<file path="src/rtl/hazard_ctrl_pkg.sv">
// Shared pipeline constants: opcode/funct codes, mult/div FSM encodings and the
// load-use hazard helper used by the hazard controller.
package hazard_ctrl_pkg;

  localparam logic [5:0] OP_SPECIAL = 6'h00;
  localparam logic [5:0] FN_MFHI    = 6'h10;
  localparam logic [5:0] FN_MTHI    = 6'h11;
  localparam logic [5:0] FN_MFLO    = 6'h12;
  localparam logic [5:0] FN_MTLO    = 6'h13;
  localparam logic [5:0] FN_MULT    = 6'h18;
  localparam logic [5:0] FN_MULTU   = 6'h19;
  localparam logic [5:0] FN_DIV     = 6'h1A;
  localparam logic [5:0] FN_DIVU    = 6'h1B;

  localparam logic [0:0] MD_IDLE = 1'b0;
  localparam logic [0:0] MD_BUSY = 1'b1;

  localparam int MD_LATENCY_DEF = 32;

  // $zero is never a real producer, so a load into r0 cannot create a hazard.
  function automatic logic load_use_hit(input logic       ex_memread,
                                        input logic [4:0] ex_rt,
                                        input logic [4:0] id_rs,
                                        input logic [4:0] id_rt,
                                        input logic       id_uses_rt);
    return ex_memread && (ex_rt != 5'd0) &&
           ((ex_rt == id_rs) || (id_uses_rt && (ex_rt == id_rt)));
  endfunction

endpackage

</file>
<file path="src/rtl/hazard_ctrl_if.sv">
// Pipeline <-> hazard controller signal bundle; the pipeline is the master,
// the hazard controller the slave.
interface hazard_ctrl_if;
  logic [4:0] ID_Rs;
  logic [4:0] ID_Rt;
  logic       ID_UsesRt;
  logic       ID_MDStart;
  logic       ID_ReadsHiLo;
  logic [4:0] EX_Rt;
  logic       EX_MemRead;
  logic       EX_BranchTaken;
  logic       stall;
  logic       stall2;
  logic       PC_Enable;
  logic       IF_ID_Flush;
  logic       ID_EX_Bubble;
  logic       MD_Busy;
  logic       MD_Done;

  modport master (
    output ID_Rs, ID_Rt, ID_UsesRt, ID_MDStart, ID_ReadsHiLo,
           EX_Rt, EX_MemRead, EX_BranchTaken,
    input  stall, stall2, PC_Enable, IF_ID_Flush, ID_EX_Bubble, MD_Busy, MD_Done
  );

  modport slave (
    input  ID_Rs, ID_Rt, ID_UsesRt, ID_MDStart, ID_ReadsHiLo,
           EX_Rt, EX_MemRead, EX_BranchTaken,
    output stall, stall2, PC_Enable, IF_ID_Flush, ID_EX_Bubble, MD_Busy, MD_Done
  );
endinterface

</file>
<file path="src/rtl/hazard_ctrl_md_timer.sv">
// Mult/div busy timer: IDLE/BUSY machine with an 8-bit down-counter that holds
// BUSY for MD_LATENCY cycles, then emits a one-cycle registered done pulse.
module md_timer
  import hazard_ctrl_pkg::*;
#(
  parameter int MD_LATENCY = MD_LATENCY_DEF
) (
  input  logic clock,
  input  logic reset,
  input  logic start,
  output logic busy,
  output logic done
);

  localparam logic [7:0] CNT_INIT = 8'(MD_LATENCY - 1);

  logic [0:0] state_q, state_d;
  logic [7:0] cnt_q, cnt_d;
  logic       done_q, done_d;

  always_comb begin
    state_d = state_q;
    cnt_d   = cnt_q;
    done_d  = 1'b0;
    if (state_q == MD_IDLE) begin
      if (start) begin
        state_d = MD_BUSY;
        cnt_d   = CNT_INIT;
      end
    end else begin
      // Leave on zero rather than decrementing, so the counter never wraps.
      if (cnt_q == 8'd0) begin
        state_d = MD_IDLE;
        done_d  = 1'b1;
      end else begin
        cnt_d = cnt_q - 8'd1;
      end
    end
  end

  always_ff @(posedge clock) begin
    if (reset) begin
      state_q <= MD_IDLE;
      cnt_q   <= 8'd0;
      done_q  <= 1'b0;
    end else begin
      state_q <= state_d;
      cnt_q   <= cnt_d;
      done_q  <= done_d;
    end
  end

  assign busy = (state_q == MD_BUSY);
  assign done = done_q;

endmodule

</file>
<file path="src/rtl/hazard_ctrl.sv">
// Pipeline hazard controller: load-use stall, mult/div busy stall, and
// branch-redirect flush/bubble generation.
module hazard_ctrl
  import hazard_ctrl_pkg::*;
#(
  parameter int MD_LATENCY = MD_LATENCY_DEF
) (
  input  logic          clock,
  input  logic          reset,
  hazard_ctrl_if.slave  hz
);

  logic load_use;
  logic stall;
  logic stall2;
  logic md_busy;
  logic md_done;
  logic md_start;

  assign load_use = load_use_hit(hz.EX_MemRead, hz.EX_Rt, hz.ID_Rs, hz.ID_Rt, hz.ID_UsesRt);

  // A redirect squashes the ID instruction anyway, so holding it would be wasted.
  assign stall  = load_use & ~hz.EX_BranchTaken;
  assign stall2 = md_busy & (hz.ID_MDStart | hz.ID_ReadsHiLo) & ~hz.EX_BranchTaken;

  assign md_start = hz.ID_MDStart & ~stall & ~stall2 & ~hz.EX_BranchTaken;

  md_timer #(
    .MD_LATENCY (MD_LATENCY)
  ) u_md_timer (
    .clock (clock),
    .reset (reset),
    .start (md_start),
    .busy  (md_busy),
    .done  (md_done)
  );

  assign hz.stall        = stall;
  assign hz.stall2       = stall2;
  assign hz.PC_Enable    = ~(stall | stall2);
  assign hz.IF_ID_Flush  = hz.EX_BranchTaken;
  assign hz.ID_EX_Bubble = stall | stall2 | hz.EX_BranchTaken;
  assign hz.MD_Busy      = md_busy;
  assign hz.MD_Done      = md_done;

endmodule

</file>
<file path="src/flat_wrapper.sv">
// flat-port wrapper written by rule: the top's interface ports become plain ports
module hazard_ctrl_flat import hazard_ctrl_pkg::*;
#(
  parameter int MD_LATENCY = MD_LATENCY_DEF
)
  (clock, reset, hz_ID_Rs, hz_ID_Rt, hz_ID_UsesRt, hz_ID_MDStart, hz_ID_ReadsHiLo, hz_EX_Rt, hz_EX_MemRead, hz_EX_BranchTaken, hz_stall, hz_stall2, hz_PC_Enable, hz_IF_ID_Flush, hz_ID_EX_Bubble, hz_MD_Busy, hz_MD_Done);
  hazard_ctrl_if hz_i ();
  input  logic clock;
  input  logic reset;
  input wire logic [$bits(hz_i.ID_Rs)-1:0] hz_ID_Rs;
  input wire logic [$bits(hz_i.ID_Rt)-1:0] hz_ID_Rt;
  input wire logic [$bits(hz_i.ID_UsesRt)-1:0] hz_ID_UsesRt;
  input wire logic [$bits(hz_i.ID_MDStart)-1:0] hz_ID_MDStart;
  input wire logic [$bits(hz_i.ID_ReadsHiLo)-1:0] hz_ID_ReadsHiLo;
  input wire logic [$bits(hz_i.EX_Rt)-1:0] hz_EX_Rt;
  input wire logic [$bits(hz_i.EX_MemRead)-1:0] hz_EX_MemRead;
  input wire logic [$bits(hz_i.EX_BranchTaken)-1:0] hz_EX_BranchTaken;
  output wire logic [$bits(hz_i.stall)-1:0] hz_stall;
  output wire logic [$bits(hz_i.stall2)-1:0] hz_stall2;
  output wire logic [$bits(hz_i.PC_Enable)-1:0] hz_PC_Enable;
  output wire logic [$bits(hz_i.IF_ID_Flush)-1:0] hz_IF_ID_Flush;
  output wire logic [$bits(hz_i.ID_EX_Bubble)-1:0] hz_ID_EX_Bubble;
  output wire logic [$bits(hz_i.MD_Busy)-1:0] hz_MD_Busy;
  output wire logic [$bits(hz_i.MD_Done)-1:0] hz_MD_Done;
  assign hz_i.ID_Rs = hz_ID_Rs;
  assign hz_i.ID_Rt = hz_ID_Rt;
  assign hz_i.ID_UsesRt = hz_ID_UsesRt;
  assign hz_i.ID_MDStart = hz_ID_MDStart;
  assign hz_i.ID_ReadsHiLo = hz_ID_ReadsHiLo;
  assign hz_i.EX_Rt = hz_EX_Rt;
  assign hz_i.EX_MemRead = hz_EX_MemRead;
  assign hz_i.EX_BranchTaken = hz_EX_BranchTaken;
  assign hz_stall = hz_i.stall;
  assign hz_stall2 = hz_i.stall2;
  assign hz_PC_Enable = hz_i.PC_Enable;
  assign hz_IF_ID_Flush = hz_i.IF_ID_Flush;
  assign hz_ID_EX_Bubble = hz_i.ID_EX_Bubble;
  assign hz_MD_Busy = hz_i.MD_Busy;
  assign hz_MD_Done = hz_i.MD_Done;
  hazard_ctrl #(.MD_LATENCY(MD_LATENCY)) u_core (.clock(clock), .reset(reset), .hz(hz_i));
endmodule
</file>
<file path="config.mk">
export PLATFORM = ihp-sg13g2
export DESIGN_NAME = hazard_ctrl_flat
export DESIGN_NICKNAME = d
export VERILOG_FILES = /design/src/rtl/hazard_ctrl_pkg.sv /design/src/rtl/hazard_ctrl_if.sv /design/src/rtl/hazard_ctrl_md_timer.sv /design/src/rtl/hazard_ctrl.sv /design/src/flat_wrapper.sv
export SDC_FILE = /design/constraint.sdc
export NUM_CORES = 1
export LEC_CHECK = 0
export BUFFER_PORTS_ARGS = -buffer_cell sg13g2_buf_4
export CORE_AREA = 18 18 81 84
export CTS_BUF_LIST = sg13g2_buf_4 sg13g2_buf_8 sg13g2_buf_16
export DETAILED_ROUTE_END_ITERATION = 7
export DIE_AREA = 0 0 99 102
export HOLD_SLACK_MARGIN = 0.06
export PLACE_DENSITY_LB_ADDON = 0.2
export SETUP_SLACK_MARGIN = 0.05
export SLEW_MARGIN = 5
export SYNTH_ARGS = -nofsm -noshare
export SYNTH_HDL_FRONTEND = slang
export SYNTH_SLANG_ARGS = --single-unit
</file>
<file path="constraint.sdc">
create_clock -name clock -period 3 [get_ports clock]
set_input_delay 0.3 -clock clock [delete_from_list [all_inputs] [get_ports clock]]
set_output_delay 0.3 -clock clock [all_outputs]
set_load 0.02 [all_outputs]
</file>
# Word level (Yosys, flattened, before mapping)
# Cells that the tools add are included.
# word_totals
regBits	10
in_bits	22
out_inout_bits	7
word_cells	37
# classes
add_sub_neg	1
eq_ne	3
n_mux	7
bitwise	14
reduce_logical	9
# ops
op	n
8-bit 2-to-1 mux	3
5-bit == test	2
8-bit logical NOT	1
8-bit by 1-bit subtractor with 8-bit output (second input constant)	1
1-bit bitwise AND	6
1-bit NOT	5
5-bit nonzero test	1
1-bit 2-to-1 mux	4
1-bit logical AND	3
1-bit bitwise OR	3
2-bit inequality test (second input constant)	1
2-bit AND reduction	1
2-bit nonzero test	1
2-bit OR reduction	1
1-bit logical OR	1

# Depth between registers and ports, before layout
# Gate-level depths: netlist (run 1).
# depth
word_depth	11
mapped_depth	8
mapped_depth_nobuf	6

# By module
# Synthesis (run 1) repeated with hierarchy kept, for this count alone.
# hier_totals
cells_unflattened	88
area_unflattened_um2	1273.7
# by_module_without_submodules
module	instances	cells_per_inst	area_per_inst_um2	seq_area_each_um2
md_timer	1	62	985.2	489.9
hazard_ctrl	1	26	288.5	0.0

# Worst setup path before layout (run 1)
# No wires, ideal clock.
# synth_timing
path_type	input to output
startpoint	input port hz_EX_Rt[3]
endpoint	output port hz_ID_EX_Bubble
t_arrival_ps	1154
required_ps	2700
path_slack_ps	1546
path_stages	6
path_buffers	0
path_cell_list	xor2_1 > nor4_1 > a22oi_1 > nor2_1 > nor2_1 > nand2_1
# synth_via
elab_chain_cells	7
word_cells_on_any_way	10
classes_between	eq/ne (2); bitwise (3); reduce/logical (5)
# synth_rtl
element	line_no	text
from (decl)	flat_wrapper.sv:15	input wire logic [$bits(hz_i.EX_Rt)-1:0] hz_EX_Rt;
5-bit == test	hazard_ctrl_pkg.sv:27	((ex_rt == id_rs) || (id_uses_rt && (ex_rt == id_rt)));
1-bit logical AND	hazard_ctrl_pkg.sv:27	
1-bit logical OR	hazard_ctrl_pkg.sv:27	
1-bit logical AND (*)	hazard_ctrl_pkg.sv:26	return ex_memread && (ex_rt != 5'd0) &&
1-bit bitwise AND (*)	hazard_ctrl.sv:23	assign stall = load_use & ~hz.EX_BranchTaken;
named net hz_stall	flat_wrapper.sv:18	output wire logic [$bits(hz_i.stall)-1:0] hz_stall;
1-bit bitwise OR (*) (2 in a row)	hazard_ctrl.sv:42	assign hz.ID_EX_Bubble = stall | stall2 | hz.EX_BranchTaken;
to (decl)	flat_wrapper.sv:22	output wire logic [$bits(hz_i.ID_EX_Bubble)-1:0] hz_ID_EX_Bubble;
# The timed path passes the listed nets; every way through them passes the cells marked *.

# Worst setup path in the final report (run 1)
# layout_timing
startpoint	input port hz_EX_Rt[2]
endpoint	output port hz_ID_EX_Bubble
# layout_via
elab_chain_cells	7
word_cells_on_any_way	10
classes_between	eq/ne (2); bitwise (3); reduce/logical (5)
# layout_rtl
element	line_no
5-bit == test	hazard_ctrl_pkg.sv:27
1-bit logical AND	hazard_ctrl_pkg.sv:27
1-bit logical OR	hazard_ctrl_pkg.sv:27
1-bit logical AND (*)	hazard_ctrl_pkg.sv:26
1-bit bitwise AND (*)	hazard_ctrl.sv:23
1-bit bitwise OR (*) (2 in a row)	hazard_ctrl.sv:42
# Every way passes the cells marked *; elsewhere a longest branch is shown, timed or not.

==> results of run 1 <==
## worst max-delay path by stage
stage | to | slack [ns] | depth (start not counted)
floorplan | hz_ID_EX_Bubble | 1.55 | 6
global placement | hz_ID_EX_Bubble | 1.61 | 8
detailed placement | hz_ID_EX_Bubble | 1.59 | 8
CTS | hz_ID_EX_Bubble | 1.59 | 8
global route | hz_ID_EX_Bubble | 1.48 | 8
finish | hz_ID_EX_Bubble | 1.59 | 8
## logic make-up (layout without fill, tap and decap cells)
kind of cell	Yosys count	count (layout)	synth area share
AOI/OAI and AO/OA	15	15	0.139
xor gates and xnor gates	13	13	0.152
buffers and inverters	14	43	0.0818
DFF	10	10	0.394
other	1	10	0.00584
and+or+nand+nor	31	31	0.228
## routing by layer
metal | GRT usage | vias up | wire (µm)
Metal5 | 0 | - | 0
Metal4 | 0 | 0 | 49
Metal3 | 0.0721 | 10 | 1370
Metal2 | 0.0889 | 284 | 1220
Metal1 | - | 362 | -
## registers in the layout, indices dropped and copies added, names as in the netlist
signal,count
u_core.u_md_timer.busy,1
u_core.u_md_timer.cnt_q,8
u_core.u_md_timer.done,1
## cell type report
type                            instances  area (µm²)  area share
Clock buffer                            3        43.5      0.0252
Inverter                               10        54.4      0.0315
Multi-Input combinational cell         59         644       0.373
Sequential cell                        10         490       0.284
Tie cell                               10        72.6      0.0421
Timing Repair Buffer                   30         421       0.244
## per-stage QoR
step,utilization,instances,hold slack (ns)
after floorplan,-,93,0.299
after global placement,0.419,119,0.313
after detailed placement,0.419,119,0.318
after CTS,0.430,122,0.268
after global routing,0.430,122,0.268
final,0.430,122,0.275
## Yosys cell counts (all sizes together), types with 2 or more instances
library cell | count | area (µm²)
and2 | 3 | 27.2
a221oi | 5 | 72.6
buf | 4 | 47.2
dfrbpq | 10 | 490
inv | 10 | 54.4
nor2 | 7 | 54.4
nand3 | 3 | 27.2
xnor2 | 3 | 43.5
a22oi | 3 | 32.5
o21ai | 3 | 27.2
xor2 | 10 | 145
a21oi | 3 | 27.2
nor4 | 2 | 21.8
nand2 | 5 | 36.3
nor3 | 7 | 70.8
## power by group
part           switching, mW  internal, mW  total [mW]
clock network         0.0290        0.0367      0.0658
logic                 0.0330        0.0380      0.0709
registers            0.00670         0.193       0.199
## critical path, cell delays in order
cell and delay (ns):
buf_4 0.07, xor2_1 0.10, nor4_1 0.15, a22oi_1 0.11, nor2_1 0.14, nor2_1 0.08
nand2_1 0.05, buf_4 0.10
==> results.md, run 1 <==
- Status: finished, final reports clean
- FF-to-FF setup slack: 1.78 ns
- Remaining DRCs: 0
- Type of origin of the critical path: input pin
- Cells after Synth: 84
- VDD IR max: 0.00106 V
- Worst-path clk slew: 0.04 ns
- Most common cell after layout, fill and taps aside: buf_4
- RSZ-0062 raised after global routing: no
- Max-cap viol count: 0
- Die area: 10100 µm²
- Die width: 99 µm
- Final Hold Viols: 0
- Final #Nets: 146
- GRT overflow: 0
- Clock sink count: 10
- YS warnings: 1
- Vias in the first global route: 725
- Num tapcells: 0
- Die Y: 102 µm
- Top-Level Pins: 29
- Layout cell share with drive strength beyond 1: 0.270
- CTS max path bufs: 2
- Worst Skew: 0.000409 ns
- CTS tree: built
- Max-fanout violation count: 0
- Worst-skew pair later-pin latency: 0.17 ns
- Hold path cells: 2
- Global-route wire length before repair: 4300 µm
- DR vias: 656
- TritonCTS Buffers: 3
- Hold path start: reset
- CP endpoint kind: primary output
- Vias per cell: 5.38
- Commonest cells after routing, fill and taps aside: buf_4, xor2_1, inv_1, dfrbpq_1, tiehi
- Max-slew violations: 0
- Sequential area share after synthesis: 0.394
- Yosys cell types: 25
- Cts hold-fix bufs: 0
- Post-Syn Area: 1240 µm²
- RR Startpoint: u_core.u_md_timer.cnt_q[0]
- RR Endpoint: u_core.u_md_timer.cnt_q[2]
- Post-CTS Setup Bufs: 0
- Synth Register Bits: 10
- Reg2reg path depth: 5
- Initial Utilization: 0.310
- Pin count of the biggest net entering global routing: 7
- Period minus WS final: 1.41 ns
- Filler Cell Count: 258
- Crit. Startpoint: hz_EX_Rt[2]
- Final setup viols: 0
- Post-Syn Area per Cell: 14.8 µm²
- Final GP Congestion: 0.566
- Worst-path fanout max: 3
- Critical path arrival: 1.11 ns
- Period Utilization, post-route: 0.469
- Layout area overhead: 38.8%
- Worst-Margin Slew: 0.172 ns
- CTS resizes: 0
- Final setup TNS: 0 ns
- Leakage: 151 nW
- Site row count: 17
- Final WL: 2640 µm
- Final antenna-violating net count: 0
- GRT Util Overall: 0.0399
- Antenna cells: 0
- Core area: 4010 µm²
- Avg WL per Cell: 21.7 µm
- First-pass DRT Iterations: 4
- Clock root buffer: buf_4
- Hold Path Sink: u_core.u_md_timer.cnt_q[5]
- Dpl hpwl: 2200 µm
- DRT iter0 DRCs: 24
- Crit Path Class: in -> out
- Antenna violations before repair: 0
- Htree depth: 1
- Pwr dens: 195 nW/µm²
- DP Worst Slack: 1.59 ns
- Final setup margin: 1.59 ns
- Critical Path RT: 2.70 ns
- Tot Pwr: 0.336 mW
- Relative slew slack: 0.932
- Post-synth top flop: dfrbpq_1
- Final instance area: 1730 µm²
- Dpl cell area: 1680 µm²
- PortBufs: 28
- Fmax achieved: 711 MHz
- Worst Hold Class: in -> reg
(Power assumes the default switching activity.)
==> inputs of run 2 (changes only) <==
clock period = 1.2 ns   (was 3 ns; I/O delays follow)
==> results.md, run 2 (synthesis results as in run 1) <==
- Fmax achieved: 895 MHz
- Num tapcells: 0 (unchanged)
- First-pass DRT Iterations: 4 (unchanged)
- Die area: 10100 µm² (unchanged)
- Final Hold Viols: 0 (unchanged)
- CTS max path bufs: 2 (unchanged)
- Site row count: 17 (unchanged)
- Antenna cells: 0 (unchanged)
- Max-slew violations: 0 (unchanged)
- Global-route wire length before repair: 4260 µm (-1.0%)
- Period minus WS final: 1.12 ns
- Htree depth: 1 (unchanged)
- PortBufs: 28 (unchanged)
- VDD IR max: 0.00557 V (+430%)
- Final WL: 2650 µm (+0.19%)
- Status: finished, final reports clean
- Crit Path Class: reg -> reg
- Antenna violations before repair: 0 (unchanged)
- DR vias: 646 (-1.5%)
- GRT overflow: 0 (unchanged)
- Type of origin of the critical path: flip-flop
- Avg WL per Cell: 20.9 µm (-3.8%)
- Reg2reg path depth: 5 (unchanged)
- Post-layout util: 0.443 (+0.0127)
- Die Y: 102 µm (unchanged)
- Critical Path RT: 1.24 ns (-1.46 ns)
- Final setup viols: 0 (unchanged)
- CP max stage delay: 0.25 ns (+0.10 ns)
- CP endpoint kind: flip-flop
- Final GP Congestion: 0.571 (+0.83%)
- Worst Skew: 0.00111 ns (+0.000703 ns)
- Initial Utilization: 0.310 (unchanged)
- Worst-skew pair later-pin latency: 0.17 ns (about the same)
- Die width: 99 µm (unchanged)
- Most flops, register: u_core.u_md_timer.cnt_q
- Vias in the first global route: 702 (-3.2%)
- Top-Level Pins: 29 (unchanged)
- Remaining DRCs: 0 (unchanged)
- Final setup TNS: 0 ns (unchanged)
- Vias per cell: 5.09 (-5.4%)
- Final #Nets: 151 (+3.4%)
- Most common cell after layout, fill and taps aside: buf_4
- Commonest cells after routing, fill and taps aside: buf_4, xor2_1, inv_1, tiehi, dfrbpq_1
- Worst-path cell chain: or4_1 > or3_1 > o21ai_1 > and2_2 > a221oi_1
- Pin count of the biggest net entering global routing: 9 (+2)
- RSZ-0062 raised after global routing: yes
- Relative slew slack: 0.933 (+0.00104)
- Hold path start: reset
- Metal4 routed WL: 3 µm (-94%)
- Worst-path clk slew: 0.04 ns (about the same)
- Pwr dens: 481 nW/µm² (+150%)
- Layout area overhead: 42.9%
- Clock root buffer: buf_4
- Final antenna-violating net count: 0 (unchanged)
- Clock sink count: 10 (unchanged)
- Metal3 Wirelength: 1390 µm (+1.5%)
- Tot Pwr: 0.854 mW (+150%)
- Critical path arrival: 1.16 ns (+0.05 ns)
- Worst-Margin Slew: 0.169 ns (-0.00260 ns)
- Non-Filler Instances: 127 (+4.1%)
- Worst Hold Class: in -> reg
- Crit. Startpoint: u_core.u_md_timer.cnt_q[0]
- TritonCTS Buffers: 3 (unchanged)
- RR Startpoint: u_core.u_md_timer.cnt_q[0]
- Core area: 4010 µm² (unchanged)
- Wl on Metal2: 1250 µm (+2.6%)
- Max-fanout violation count: 0 (unchanged)
- Dpl hpwl: 2310 µm (+4.8%)
- Max reg flops: 8 (unchanged)
- Slowest CP cell: or4_1
- Hold path cells: 2 (unchanged)
- Layout cell share with drive strength beyond 1: 0.291 (+0.0208)
- Final setup margin: 0.0821 ns (-1.51 ns)
- GRT Util Overall: 0.0393 (-0.000626)
- Leakage: 147 nW (-3.1%)
- Cell Count Post-Placement: 123 (+3.4%)
- Max-cap viol count: 0 (unchanged)
- DRT iter0 DRCs: 14 (-42%)
- Worst-path fanout max: 6 (+3)
- Period Utilization, post-route: 0.932
- DP Worst Slack: 0.0381 ns (-1.55 ns)
- CTS tree: built
run 2: changes by cell type in the layout (fill, tap and decap cells not counted):
cell / delta
and2_1: -1
buf_1: +5
nor2_1: -1
dfrbpq_2: +1
nor3_1: -1
nor2_2: +1
dfrbpq_1: -1
and2_2: +1
nor3_2: +1
run 2: what timing repair did:
| item | in CTS | in global routing |
|---|---|---|
| gates resized for setup | 0 | 3 |
| hold buffers | 0 | 0 |
| endpoints found under the setup margin | 0 | 8 |
| setup buffers | 0 | 1 |
run 2: worst paths after layout:
check / endpoint / slack [ns]
hold / removal: u_core.u_md_timer.cnt_q[5] / 0.09
setup reg to reg: u_core.u_md_timer.cnt_q[4] / 0.08
hold reg to reg: u_core.u_md_timer.cnt_q[6] / 0.32
setup / recovery: u_core.u_md_timer.cnt_q[4] / 0.08
run 2: routing by layer:
metal	share of wire	GRT usage
Metal5	0	0
Metal2	0.47	0.0870
Metal4	0.0011	0
Metal3	0.52	0.0713
run 2: metrics by stage:
step,hold WS [ns],cell area [µm²]
2_1_floorplan,0.283,1320
3_3_place_gp,0.273,1720
3_5_place_dp,0.275,1720
4_1_cts,0.0928,1760
5_1_grt,0.0924,1780
6_report,0.0936,1780
run 2: area by class of cell:
class,count,area (µm²)
tie cells,10,72.6
multi-input cells,59,657
inverters,10,54.4
flip-flops and latches,10,492
fillers,266,2230
clock buffers,3,43.5
repair buffers,35,457
run 2: where the power goes:
| group | switching [mW] | total (mW) | internal, mW |
|---|---|---|---|
| Combinational | 0.0916 | 0.196 | 0.104 |
| Clock | 0.0712 | 0.163 | 0.0916 |
| Sequential | 0.0119 | 0.495 | 0.483 |
| Total | 0.175 | 0.854 | 0.679 |
run 2: critical path: cells and delay by family, from the launching register on:
kind | cells | cell delay [ns]
and+or+nand+nor | 3 | 0.59
AOI/OAI and AO/OA | 2 | 0.21
DFF | 1 | 0.19
